File: src/rtl/watch_time_counter_pkg.sv
// Shared watch definitions: mode encodings driven by watch_fsm and the
// base-60 modulus used by the counters and the display.
package watch_time_counter_pkg;

  typedef enum logic [2:0] {
    S_STOPWATCH_HIDE_STOPPED = 3'b000,
    S_SET_H                  = 3'b001,
    S_SET_M                  = 3'b010,
    S_STOPWATCH_SHOW_STOPPED = 3'b011,
    S_STOPWATCH_SHOW_RUNNING = 3'b100,
    S_STOPWATCH_RESET        = 3'b101,
    S_STOPWATCH_HIDE_RUNNING = 3'b110
  } watch_state_e;

  // Seconds and minutes both count modulo sixty.
  localparam int MOD_60 = 32'd60;

endpackage

File: src/rtl/watch_time_counter_mod_counter.sv
// Registered modulo-MOD counter with clear and enable; carry flags the
// enabled step that wraps back to zero, so counters chain by carry.
module mod_counter #(
  parameter int MOD = 32'd60
) (
  input  logic       clk,
  input  logic       rst_n,
  input  logic       en,
  input  logic       clr,
  output logic [5:0] value,
  output logic       carry
);

  localparam logic [5:0] LAST = 6'(MOD - 32'd1);

  // Count register: reset/clear to zero, step on enable, wrap at MOD-1.
  // The >= compare keeps the value legal even if it were ever disturbed.
  always_ff @(posedge clk) begin
    if (!rst_n) begin
      value <= 6'd0;
    end else if (clr) begin
      value <= 6'd0;
    end else if (en) begin
      if (value >= LAST) begin
        value <= 6'd0;
      end else begin
        value <= value + 6'd1;
      end
    end else begin
      value <= value;
    end
  end

  assign carry = en && (value == LAST);

endmodule

File: src/rtl/watch_time_counter.sv
// Time-of-day and stopwatch counters for the watch. A rising edge of the
// 1 Hz seconds_clk is turned into a one-cycle tick; the current mode decides
// which counter chains see the tick and whether the set button is honoured.
module watch_time_counter
  import watch_time_counter_pkg::*;
#(
  parameter int HOUR_MOD    = 32'd24,
  parameter int SW_HOUR_MOD = 32'd24
) (
  input  logic       clk,
  input  logic       rst_n,
  input  logic       seconds_clk,
  input  logic [2:0] state,
  input  logic       inc,
  output logic [5:0] current_s,
  output logic [5:0] current_m,
  output logic [5:0] current_h,
  output logic [5:0] stopwatch_s,
  output logic [5:0] stopwatch_m,
  output logic [5:0] stopwatch_h
);

  logic seconds_prev;
  logic tick;
  logic time_run, set_h, set_m, sw_run, sw_clr;
  logic tod_s_carry, tod_m_carry, tod_h_carry_unused;
  logic sw_s_carry, sw_m_carry, sw_h_carry_unused;
  logic tod_m_en, tod_h_en;

  // Seconds_clk history; resets high so a level already high at release
  // is not mistaken for a fresh edge.
  always_ff @(posedge clk) begin
    if (!rst_n) begin
      seconds_prev <= 1'b1;
    end else begin
      seconds_prev <= seconds_clk;
    end
  end

  assign tick = seconds_clk && !seconds_prev;

  // Mode decode: which chains run, which are being set, stopwatch clear.
  // Undefined mode 3'b111 falls to the default and freezes everything.
  always_comb begin
    time_run = 1'b0;
    set_h    = 1'b0;
    set_m    = 1'b0;
    sw_run   = 1'b0;
    sw_clr   = 1'b0;
    case (state)
      S_SET_H: set_h = 1'b1;
      S_SET_M: set_m = 1'b1;
      S_STOPWATCH_RESET: begin
        time_run = 1'b1;
        sw_clr   = 1'b1;
      end
      S_STOPWATCH_SHOW_RUNNING, S_STOPWATCH_HIDE_RUNNING: begin
        time_run = 1'b1;
        sw_run   = 1'b1;
      end
      S_STOPWATCH_HIDE_STOPPED, S_STOPWATCH_SHOW_STOPPED: time_run = 1'b1;
      default: time_run = 1'b0;
    endcase
  end

  // A minute wrap while setting minutes must not reach the hours, so the
  // carry path into hours is gated by the running condition.
  assign tod_m_en = (time_run && tod_s_carry) || (set_m && inc);
  assign tod_h_en = (time_run && tod_m_carry) || (set_h && inc);

  mod_counter #(.MOD(MOD_60)) u_tod_s (
    .clk(clk), .rst_n(rst_n), .en(tick && time_run), .clr(set_h || set_m),
    .value(current_s), .carry(tod_s_carry)
  );

  mod_counter #(.MOD(MOD_60)) u_tod_m (
    .clk(clk), .rst_n(rst_n), .en(tod_m_en), .clr(1'b0),
    .value(current_m), .carry(tod_m_carry)
  );

  mod_counter #(.MOD(HOUR_MOD)) u_tod_h (
    .clk(clk), .rst_n(rst_n), .en(tod_h_en), .clr(1'b0),
    .value(current_h), .carry(tod_h_carry_unused)
  );

  mod_counter #(.MOD(MOD_60)) u_sw_s (
    .clk(clk), .rst_n(rst_n), .en(tick && sw_run), .clr(sw_clr),
    .value(stopwatch_s), .carry(sw_s_carry)
  );

  mod_counter #(.MOD(MOD_60)) u_sw_m (
    .clk(clk), .rst_n(rst_n), .en(sw_s_carry), .clr(sw_clr),
    .value(stopwatch_m), .carry(sw_m_carry)
  );

  mod_counter #(.MOD(SW_HOUR_MOD)) u_sw_h (
    .clk(clk), .rst_n(rst_n), .en(sw_m_carry), .clr(sw_clr),
    .value(stopwatch_h), .carry(sw_h_carry_unused)
  );

endmodule

File: config.mk
export PLATFORM = asap7
export DESIGN_NAME = watch_time_counter
export DESIGN_NICKNAME = d
export VERILOG_FILES = /design/src/rtl/watch_time_counter_pkg.sv /design/src/rtl/watch_time_counter_mod_counter.sv /design/src/rtl/watch_time_counter.sv
export SDC_FILE = /design/constraint.sdc
export NUM_CORES = 1
export LEC_CHECK = 0
export BUFFER_PORTS_ARGS = -buffer_cell BUFx2_ASAP7_75t_R
export CAP_MARGIN = 30
export CORE_UTILIZATION = 45
export CORNER = BC
export DETAILED_ROUTE_END_ITERATION = 8
export PLACE_DENSITY = 0.78
export SETUP_SLACK_MARGIN = 2.0
export SLEW_MARGIN = 20
export SYNTH_ARGS = -nofsm -noshare
export SYNTH_HDL_FRONTEND = slang
export SYNTH_SLANG_ARGS = --single-unit
File: constraint.sdc
# times in ps, capacitances in fF
create_clock -name clk -period 250 [get_ports clk]
set_input_delay 50 -clock clk [delete_from_list [all_inputs] [get_ports clk]]
set_output_delay 50 -clock clk [all_outputs]
set_load 10 [all_outputs]
# [After elaboration in Yosys (flattened, before gate mapping)]
# Cells that the tools add are included.
[word_totals] latchBits=0 n_memories=0 regBits=37 out_inout_bits=36 mem_bits_rw=0 wordCells=61 romBits=0
[op_classes] order_cmp=6 n_bitwise=1 n_mul=0 shift=0 eq_ne=10 muxes=11 n_reduce_logical=20 div=0 addsub=6
[op_table] operator="adder 6 x 1 -> 6 bit (second input constant)" n=6
[op_table] operator="2-to-1 mux 6 bit" n=6
[op_table] operator="equality test 6 bit (second input constant)" n=4
[op_table] operator=">= comparator 6 bit (second input constant)" n=4
[op_table] operator=">= comparator 6 x 5 -> 1 bit (second input constant)" n=2
[op_table] operator="logical AND 1 bit" n=11
[op_table] operator="equality test 3 bit (second input constant)" n=3
[op_table] operator="equality test 3 x 2 -> 1 bit (second input constant)" n=2
[op_table] operator="OR reduction 2 bit" n=3
[op_table] operator="2-to-1 mux 1 bit" n=5
[op_table] operator="OR reduction 5 bit" n=1
[op_table] operator="equality test 3 x 1 -> 1 bit (second input constant)" n=1
[op_table] operator="logical NOT 3 bit" n=1
[op_table] operator="logical OR 1 bit" n=3
[op_table] operator="logical NOT 1 bit" n=1
[op_table] operator="inverter 1 bit" n=1

# [Depth between registers and ports, before layout]
# Gate-level depths: netlist of the first run.
[depth] depth_word=10 mapped_depth=7 ltp_nobuf=6

# [By module]
# From an unflattened synthesis of the first run, not the netlist that was laid out.
[unflattened] cells_unflattened=261 hier_area_um2=32.222
[by_module_without_submodules] module="mod_counter (u_sw_m ...)" seq_area_each_um2=1.750 cells_each=43 n_inst=4 area_per_inst_um2=5.482
[by_module_without_submodules] module="mod_counter (u_sw_h ...)" seq_area_each_um2=1.458 cells_each=34 n_inst=2 area_per_inst_um2=4.039
[by_module_without_submodules] module="watch_time_counter" seq_area_each_um2=0.292 cells_each=21 n_inst=1 area_per_inst_um2=2.216

# [Worst setup path after synthesis of the first run]
# OpenSTA, ideal clock, no wires.
[synth_path] kind="register -> register" start="reg u_tod_s.value[3]" end="reg u_tod_h.value[3]" required_ps=234.6 path_buffers=1 setup_slack_ps=19.2 arrival_time_ps=215.5 path_stages_with_launch=8 cell_sequence="DFFHQNx1 > INVx1 > AND3x1 > AND5x1 > AO21x1 > BUFx3 > AND3x1 > OA211x2"
[synth_between] elab_chain_len=7
[synth_rtl] item="from (decl)" line_no="watch_time_counter_mod_counter.sv:10" source="output logic [5:0] value,"
[synth_rtl] item="from (signal assigned)" line_no="watch_time_counter_mod_counter.sv:27" source="value <= value + 6'd1;"
[synth_rtl] item="from (signal assigned)" line_no="watch_time_counter_mod_counter.sv:30" source="value <= value;"
[synth_rtl] item="equality test 6 bit" line_no="watch_time_counter_mod_counter.sv:34" source="assign carry = en && (value == LAST);"
[synth_rtl] item="logical AND 1 bit" line_no="watch_time_counter_mod_counter.sv:34"
[synth_rtl] item="logical AND 1 bit" line_no="watch_time_counter.sv:68" source="assign tod_m_en = (time_run && tod_s_carry) || (set_m && inc);"
[synth_rtl] item="logical OR 1 bit" line_no="watch_time_counter.sv:68"
[synth_rtl] item="logical AND 1 bit" line_no="watch_time_counter_mod_counter.sv:34"
[synth_rtl] item="logical AND 1 bit" line_no="watch_time_counter.sv:69" source="assign tod_h_en = (time_run && tod_m_carry) || (set_h && inc);"
[synth_rtl] item="logical OR 1 bit" line_no="watch_time_counter.sv:69"
[synth_rtl] item="to (signal assigned)" line_no="watch_time_counter_mod_counter.sv:27"
[synth_rtl] item="to (signal assigned)" line_no="watch_time_counter_mod_counter.sv:30"
[synth_rtl] item="to (decl)" line_no="watch_time_counter_mod_counter.sv:10"
# Every way passes these cells.
# A chain may end at the register's enable or synchronous reset.

# [Worst setup path in the final report of the first run]
[layout_path] start="reg u_sw_s.value[1]" end="reg u_sw_m.value[4]"
[layout_between] elab_chain_len=2
[layout_rtl] item="from (decl)" line_no="watch_time_counter_mod_counter.sv:10"
[layout_rtl] item="from (signal assigned)" line_no="watch_time_counter_mod_counter.sv:27"
[layout_rtl] item="from (signal assigned)" line_no="watch_time_counter_mod_counter.sv:30"
[layout_rtl] item="equality test 6 bit" line_no="watch_time_counter_mod_counter.sv:34"
[layout_rtl] item="logical AND 1 bit" line_no="watch_time_counter_mod_counter.sv:34"
[layout_rtl] item="to (signal assigned)" line_no="watch_time_counter_mod_counter.sv:27"
[layout_rtl] item="to (signal assigned)" line_no="watch_time_counter_mod_counter.sv:30"
[layout_rtl] item="to (decl)" line_no="watch_time_counter_mod_counter.sv:10"
# Every way passes these cells.

==> flow_metrics.py, run 1 <==
metrics = {
    "layout": {
        "drive_gt1_frac": 0.4021,
        "final_common_cell": "BUFx2",
        "syn_to_final_growth_pct": 17.80,
        "final_util": 0.5439,
        "n_antenna_cell": 0,
        "nFillCells": 357,
        "multi_input_area_sq_um": 15.82,
        "seq_area_sq_um": 10.21,
        "layout_common_cells": "BUFx2 (46), INVx1 (42), DFFHQNx1 (35)",
        "stdcell_area_sq_um": 33.58,
        "finalNetCount": 292,
    },
    "sta": {
        "fmax_ghz": 4.597,
        "timing.slew.headroom": 0.8207,
        "rsz0062_at_grt": "false",
        "setup_viol": 0,
        "worstMarginPinSlew_ps": 57.37,
        "final_max_slew_viol_count": 0,
        "period_share": 0.8702,
        "period_needed_ps": 217.6,
        "fin_skew_ps": 2.908,
        "tns_ps": 0,
        "hold_viol_final": 0,
    },
    "logic_synthesis": {
        "syn_inst": 241,
        "synth_top_area_frac": 0.3581,
        "synth_area_leaders": "DFFHQNx1 (36%), INVx1 (6.4%), OA21x2 (6.4%), AO21x1 (5.8%), AND2x2 (4.9%)",
        "ys.flop_type": "DFFHQNx1",
        "ys_ff_latch": 35,
        "synthArstFlopShare": 0,
        "yosys_warnings": 1,
        "yosysSeqAreaShare": 0.3581,
        "synth_area_sq_um": 28.50,
        "synth_area_per_cell_sq_um": 0.1183,
        "synth_top_area_cell": "DFFHQNx1",
        "synth.distinct_cells": 30,
    },
    "global_route": {
        "grt_pass1_vias": 2074,
        "grt_max_degree": 13,
        "grt_usage": 0.06518,
        "grt_pass1_wl_microns": 845,
        "overflow": 0,
    },
    "cts": {
        "clk_pin_slew_ps": 23,
        "cts_tree": "done",
        "hold_buffers": 0,
        "numCtsBuffers": 5,
        "clock_path_buffers": 2,
        "htreeDepth": 2,
        "clock_latency_ps": 38,
        "clock_sinks": 35,
        "cts_resized": 0,
        "cts_root_buf": "BUFx2",
        "cts_setup_buffers": 0,
    },
    "power_and_ir_drop": {
        "powerDensity_nw_per_um2": 10870,
        "leakage_nw": 22.29,
        "ir_worst_vdd_mv": 2.284,
    },
    "die": {
        "dieArea_sq_um": 99.16,
        "die_h_microns": 9.958,
        "num_io_pins": 43,
        "coreArea_sq_um": 61.73,
        "placementRows": 29,
        "initial_core_util": 0.4617,
        "die_w_microns": 9.958,
    },
    "placement": {
        "portBuffers": 40,
        "place.gp.congestion": 0.5083,
        "placed_area_sq_um": 32.91,
        "place_hpwl_microns": 391.2,
    },
    "routing": {
        "totalWireLength_microns": 500,
        "route.vias.total": 2146,
        "drtAntennaViolNets": 0,
        "drt_iter0_markers": 56,
        "vias_per_cell": 6.238,
        "first_pass_iters": 3,
        "wl_per_cell_microns": 1.453,
        "drc": 0,
    },
    "setup_path": {
        "critical-path-max-stage-delay_ps": 46,
        "cp-end-kind": "flip-flop",
        "crit_type": "reg2reg",
        "arrival_ps": 249,
        "critPathMaxFanout": 5,
        "path_cells": "OR2x2 -> OR4x2 -> OR3x2 -> OR5x1 -> XNOR2x1 -> AND2x4",
        "critPathSlowestCell": "DFFHQNx1",
        "startpoint_type": "flip-flop",
        "cp.required_ps": 281,
    },
    "job": {
        "cap_violations": 0,
    },
    "hold_path": {
        "hp-class": "in2reg",
    },
    "run_status": {
        "status": "finished clean",
    },
}
==> path summary, 6_finish.rpt <==
| kind | slack, ps | endpoint | start | depth (start not counted) |
|---|---|---|---|---|
| min reg2reg | 40 | u_tod_m.value[5] | u_tod_m.value[5] | 1 |
| max | 32 | u_sw_m.value[4] | u_sw_s.value[1] | 6 |
| min | 23 | seconds_prev | seconds_clk | 3 |
| max reg2reg | 32 | u_sw_m.value[4] | u_sw_s.value[1] | 6 |
==> metal layers <==
metal / part of all wire / routed length (microns) / global-route usage
M7: 0 / 0 / 0
M6: 0 / 0 / 0
M5: 0.046 / 23 / 0.02632
M4: 0.10 / 52 / 0.03474
M3: 0.43 / 214 / 0.1137
M2: 0.42 / 210 / 0.1465
==> stage by stage <==
stage          cells  worst slack [ps]  hold WS [ps]  total power, mW
6_report         344             32.45         23.38           0.3652
5_1_grt          344             28.86         23.39           0.3754
4_1_cts          344             33.54         22.31           0.3685
3_5_place_dp     336             14.87         39.29           0.2524
3_3_place_gp     336             18.17         39.26           0.2523
2_1_floorplan    242             19.17         37.57           0.2468
==> power by group <==
part           internal (mW)  switching (mW)
clock                 0.0512          0.0702
combinational         0.0123          0.0195
sequential             0.211         0.00123
total                  0.274          0.0909
==> flip-flops by register name, summed over array words and instances, names as in the netlist <==
name and count:
u_sw_m.value 6, u_sw_s.value 6, u_tod_m.value 6, u_tod_s.value 6, u_sw_h.value 5, u_tod_h.value 5
seconds_prev 1
==> worst max-delay path, delay by kind of cell, from the launching register on <==
family | cells | cell delay (ps)
DFF | 1 | 46
xor gates and xnor gates | 1 | 13
and+or+nand+nor | 5 | 151
==> cell type report <==
cell class                 instances  area share
clock buffer                       8     0.01997
timing repair buffer              44     0.09726
sequential                        35      0.3040
inverter                          42     0.05471
tie                                2    0.002605
tap                               58     0.05037
multi-input combinational        155      0.4711
==> synth_stat cells (2+ instances only) <==
cell type / number
OR2x2: 6
NAND2x1: 8
OR4x2: 2
NOR2x1: 9
OAI21x1: 10
OR3x2: 2
OA211x2: 6
AO21x1: 19
XNOR2x2: 8
BUFx2: 7
OR3x1: 12
AND3x1: 11
AND2x2: 16
OA21x2: 18
AND4x1: 12
OR5x1: 2
DFFHQNx1: 35
INVx1: 42
AOI21x1: 3
AND5x1: 2
OR3x4: 2
==> cells by family (layout without fill, tap and decap cells) <==
group                     after synthesis  in the layout  synth area share
xor gates and xnor gates                9              9           0.05115
other                                   1              2          0.001535
AOI/OAI and AO/OA                      59             59            0.2169
DFF                                    35             35            0.3581
and+or+nand+nor                        87             87            0.2870
buffers and inverters                  50             94           0.08542
(Power assumes the default switching activity.)
==> inputs of run 2 (changes only) <==
--- a/config.mk
+++ b/config.mk
@@ -5,6 +5,7 @@
 export SDC_FILE = /design/constraint.sdc
 export NUM_CORES = 1
 export LEC_CHECK = 0
+export ABC_AREA = 1
 export BUFFER_PORTS_ARGS = -buffer_cell BUFx2_ASAP7_75t_R
 export CAP_MARGIN = 30
 export CORE_UTILIZATION = 45
==> run 2 against run 1 <==
  * Clock skew up 0.31 ps
  * First-iteration DRC count down 50%
  * Critical path type unchanged
  * Largest power group unchanged
  * Count of clock-buffer cells in the layout unchanged
  * Worst hold slack better by 2.1 ps
  * Highest routed layer unchanged
  * Cell area up 10%
  * Die area up 8.6%
  * Clock power up 12%
  * Total power up 9.3%
==> flow_metrics.py, run 2 <==
metrics = {
    "run_status": {
        "status": "finished clean",
    },
    "global_route": {
        "grt_usage": 0.06158,
        "grt_pass1_vias": 2193,
        "grt_pass1_wl_microns": 885,
        "overflow": 0,
        "grt_max_degree": 11,
    },
    "sta": {
        "rsz0062_at_grt": "false",
        "fmax_ghz": 5.042,
        "period_needed_ps": 198.3,
        "timing.slew.headroom": 0.8043,
        "hold_viol_final": 0,
        "setup_viol": 0,
        "fin_skew_ps": 3.220,
        "period_share": 0.7934,
        "final_max_slew_viol_count": 0,
        "setup_slack_ps": 51.65,
        "worstMarginPinSlew_ps": 62.61,
        "tns_ps": 0,
    },
    "logic_synthesis": {
        "synth_most_common_cell": "INVx1",
        "yosysSeqAreaShare": 0.3232,
        "synth_common_cells": "INVx1 (60), DFFHQNx1 (35), NAND2x1 (27), NOR2x1 (26), AND3x1 (19)",
        "synthArstFlopShare": 0,
        "synth.distinct_cells": 27,
        "synth_top_area_cell": "DFFHQNx1",
        "synth_area_sq_um": 31.58,
        "synth_area_leaders": "DFFHQNx1 (32%), INVx1 (8.3%), NAND2x1 (7.5%), NOR2x1 (7.2%), XOR2x2 (5.6%)",
        "synth_top_area_frac": 0.3232,
        "yosys_warnings": 1,
        "ys.flop_type": "DFFHQNx1",
        "synth_area_per_cell_sq_um": 0.1128,
        "syn_inst": 280,
        "ys_ff_latch": 35,
    },
    "layout": {
        "n_antenna_cell": 0,
        "stdcell_area_sq_um": 36.95,
        "syn_to_final_growth_pct": 16.99,
        "drive_gt1_frac": 0.3201,
        "final_util": 0.5485,
        "finalNetCount": 334,
        "seq_area_sq_um": 10.21,
        "nFillCells": 382,
        "multi_input_area_sq_um": 18.14,
        "layout_common_cells": "INVx1 (60), BUFx2 (47), DFFHQNx1 (35)",
        "final_common_cell": "INVx1",
    },
    "setup_path": {
        "worst_path_most_repeated_cell": "NOR2x1",
        "arrival_ps": 226,
        "path_buf_inv": 1,
        "cp-end-kind": "flip-flop",
        "startpoint_type": "flip-flop",
        "path_cells": "NOR2x1 -> AND2x2 -> NAND2x1 -> NOR2x1 -> INVx1 -> OR3x1 -> AOI21x1",
        "reg2reg_slack_ps": 52,
        "crit_type": "reg2reg",
        "critical-path-max-stage-delay_ps": 47,
        "critPathMaxFanout": 6,
        "cp.required_ps": 278,
        "crit_family": "simple AND/OR/NAND/NOR gates",
        "critPathSlowestCell": "DFFHQNx1",
    },
    "power_and_ir_drop": {
        "ir_worst_vdd_mv": 2.018,
        "leakage_nw": 23.72,
        "powerDensity_nw_per_um2": 10800,
        "power_uw": 399.0,
    },
    "placement": {
        "place.gp.congestion": 0.5525,
        "portBuffers": 40,
        "place_ws_ps": 33.64,
        "placed_area_sq_um": 36.20,
        "place_hpwl_microns": 415.9,
    },
    "die": {
        "placementRows": 30,
        "coreArea_sq_um": 67.36,
        "die_h_microns": 10.38,
        "dieArea_sq_um": 107.7,
        "initial_core_util": 0.4688,
        "num_io_pins": 43,
        "die_w_microns": 10.38,
    },
    "routing": {
        "wl_per_cell_microns": 1.307,
        "totalWireLength_microns": 507,
        "route.vias.total": 2245,
        "drc": 0,
        "vias_per_cell": 5.786,
        "drt_iter0_markers": 28,
        "drtAntennaViolNets": 0,
        "first_pass_iters": 3,
    },
    "cts": {
        "clk_pin_slew_ps": 24,
        "cts_root_buf": "BUFx2",
        "clock_latency_ps": 38,
        "hold_buffers": 0,
        "cts_resized": 0,
        "clock_sinks": 35,
        "cts_tree": "done",
        "cts_setup_buffers": 0,
        "clock_path_buffers": 2,
        "htreeDepth": 2,
        "numCtsBuffers": 5,
    },
    "job": {
        "cap_violations": 0,
    },
    "hold_path": {
        "hp-class": "in2reg",
    },
}
==> run 2: cell families after synthesis <==
logic type	share of synthesized area
XOR/XNOR	0.06094
AND/OR/NAND/NOR	0.3306
AO/OA/AOI/OAI	0.1828
other	0.001385
flip-flops	0.3232
buffers and inverters	0.1011
==> run 2: area by class of cell <==
class,instances,area share
timing repair buffer,44,0.08840
tap,60,0.04736
clock buffer,8,0.02013
multi-input combinational,177,0.4909
tie,2,0.002368
inverter,62,0.07459
sequential,35,0.2762
==> run 2: worst register-to-register path, stage by stage, from the launching register on <==
cell and delay, ps:
DFFHQNx1 47, NOR2x1 23, AND2x2 19, NAND2x1 10, NOR2x1 23, INVx1 28
OR3x1 28, AOI21x1 9
==> run 2: final timing paths <==
path / from / end / cells past startpoint
setup / recovery: u_sw_s.value[1] / u_sw_m.value[4] / 7
hold / removal: seconds_clk / seconds_prev / 2
setup reg to reg: u_sw_s.value[1] / u_sw_m.value[4] / 7
hold reg to reg: u_tod_s.value[5] / u_tod_s.value[5] / 1
==> run 2: layer usage <==
layer,GRT usage,wire length [microns]
M7,0,0
M6,0,0
M5,0.01547,13
M4,0.02826,46
M3,0.1239,245
M2,0.1317,201
==> run 2: per-stage QoR <==
step,std cells,hold WS (ps)
CTS,388,24.61
floorplan,281,35.19
global placement,380,36.26
finish,388,25.53
global route,388,23.33
detailed placement,380,36.92
==> run 2: report_power, final <==
part           switching (mW)  internal [mW]  total [mW]
Combinational          0.0321         0.0163      0.0484
Sequential            0.00245          0.213       0.215
Clock                  0.0715         0.0640       0.136
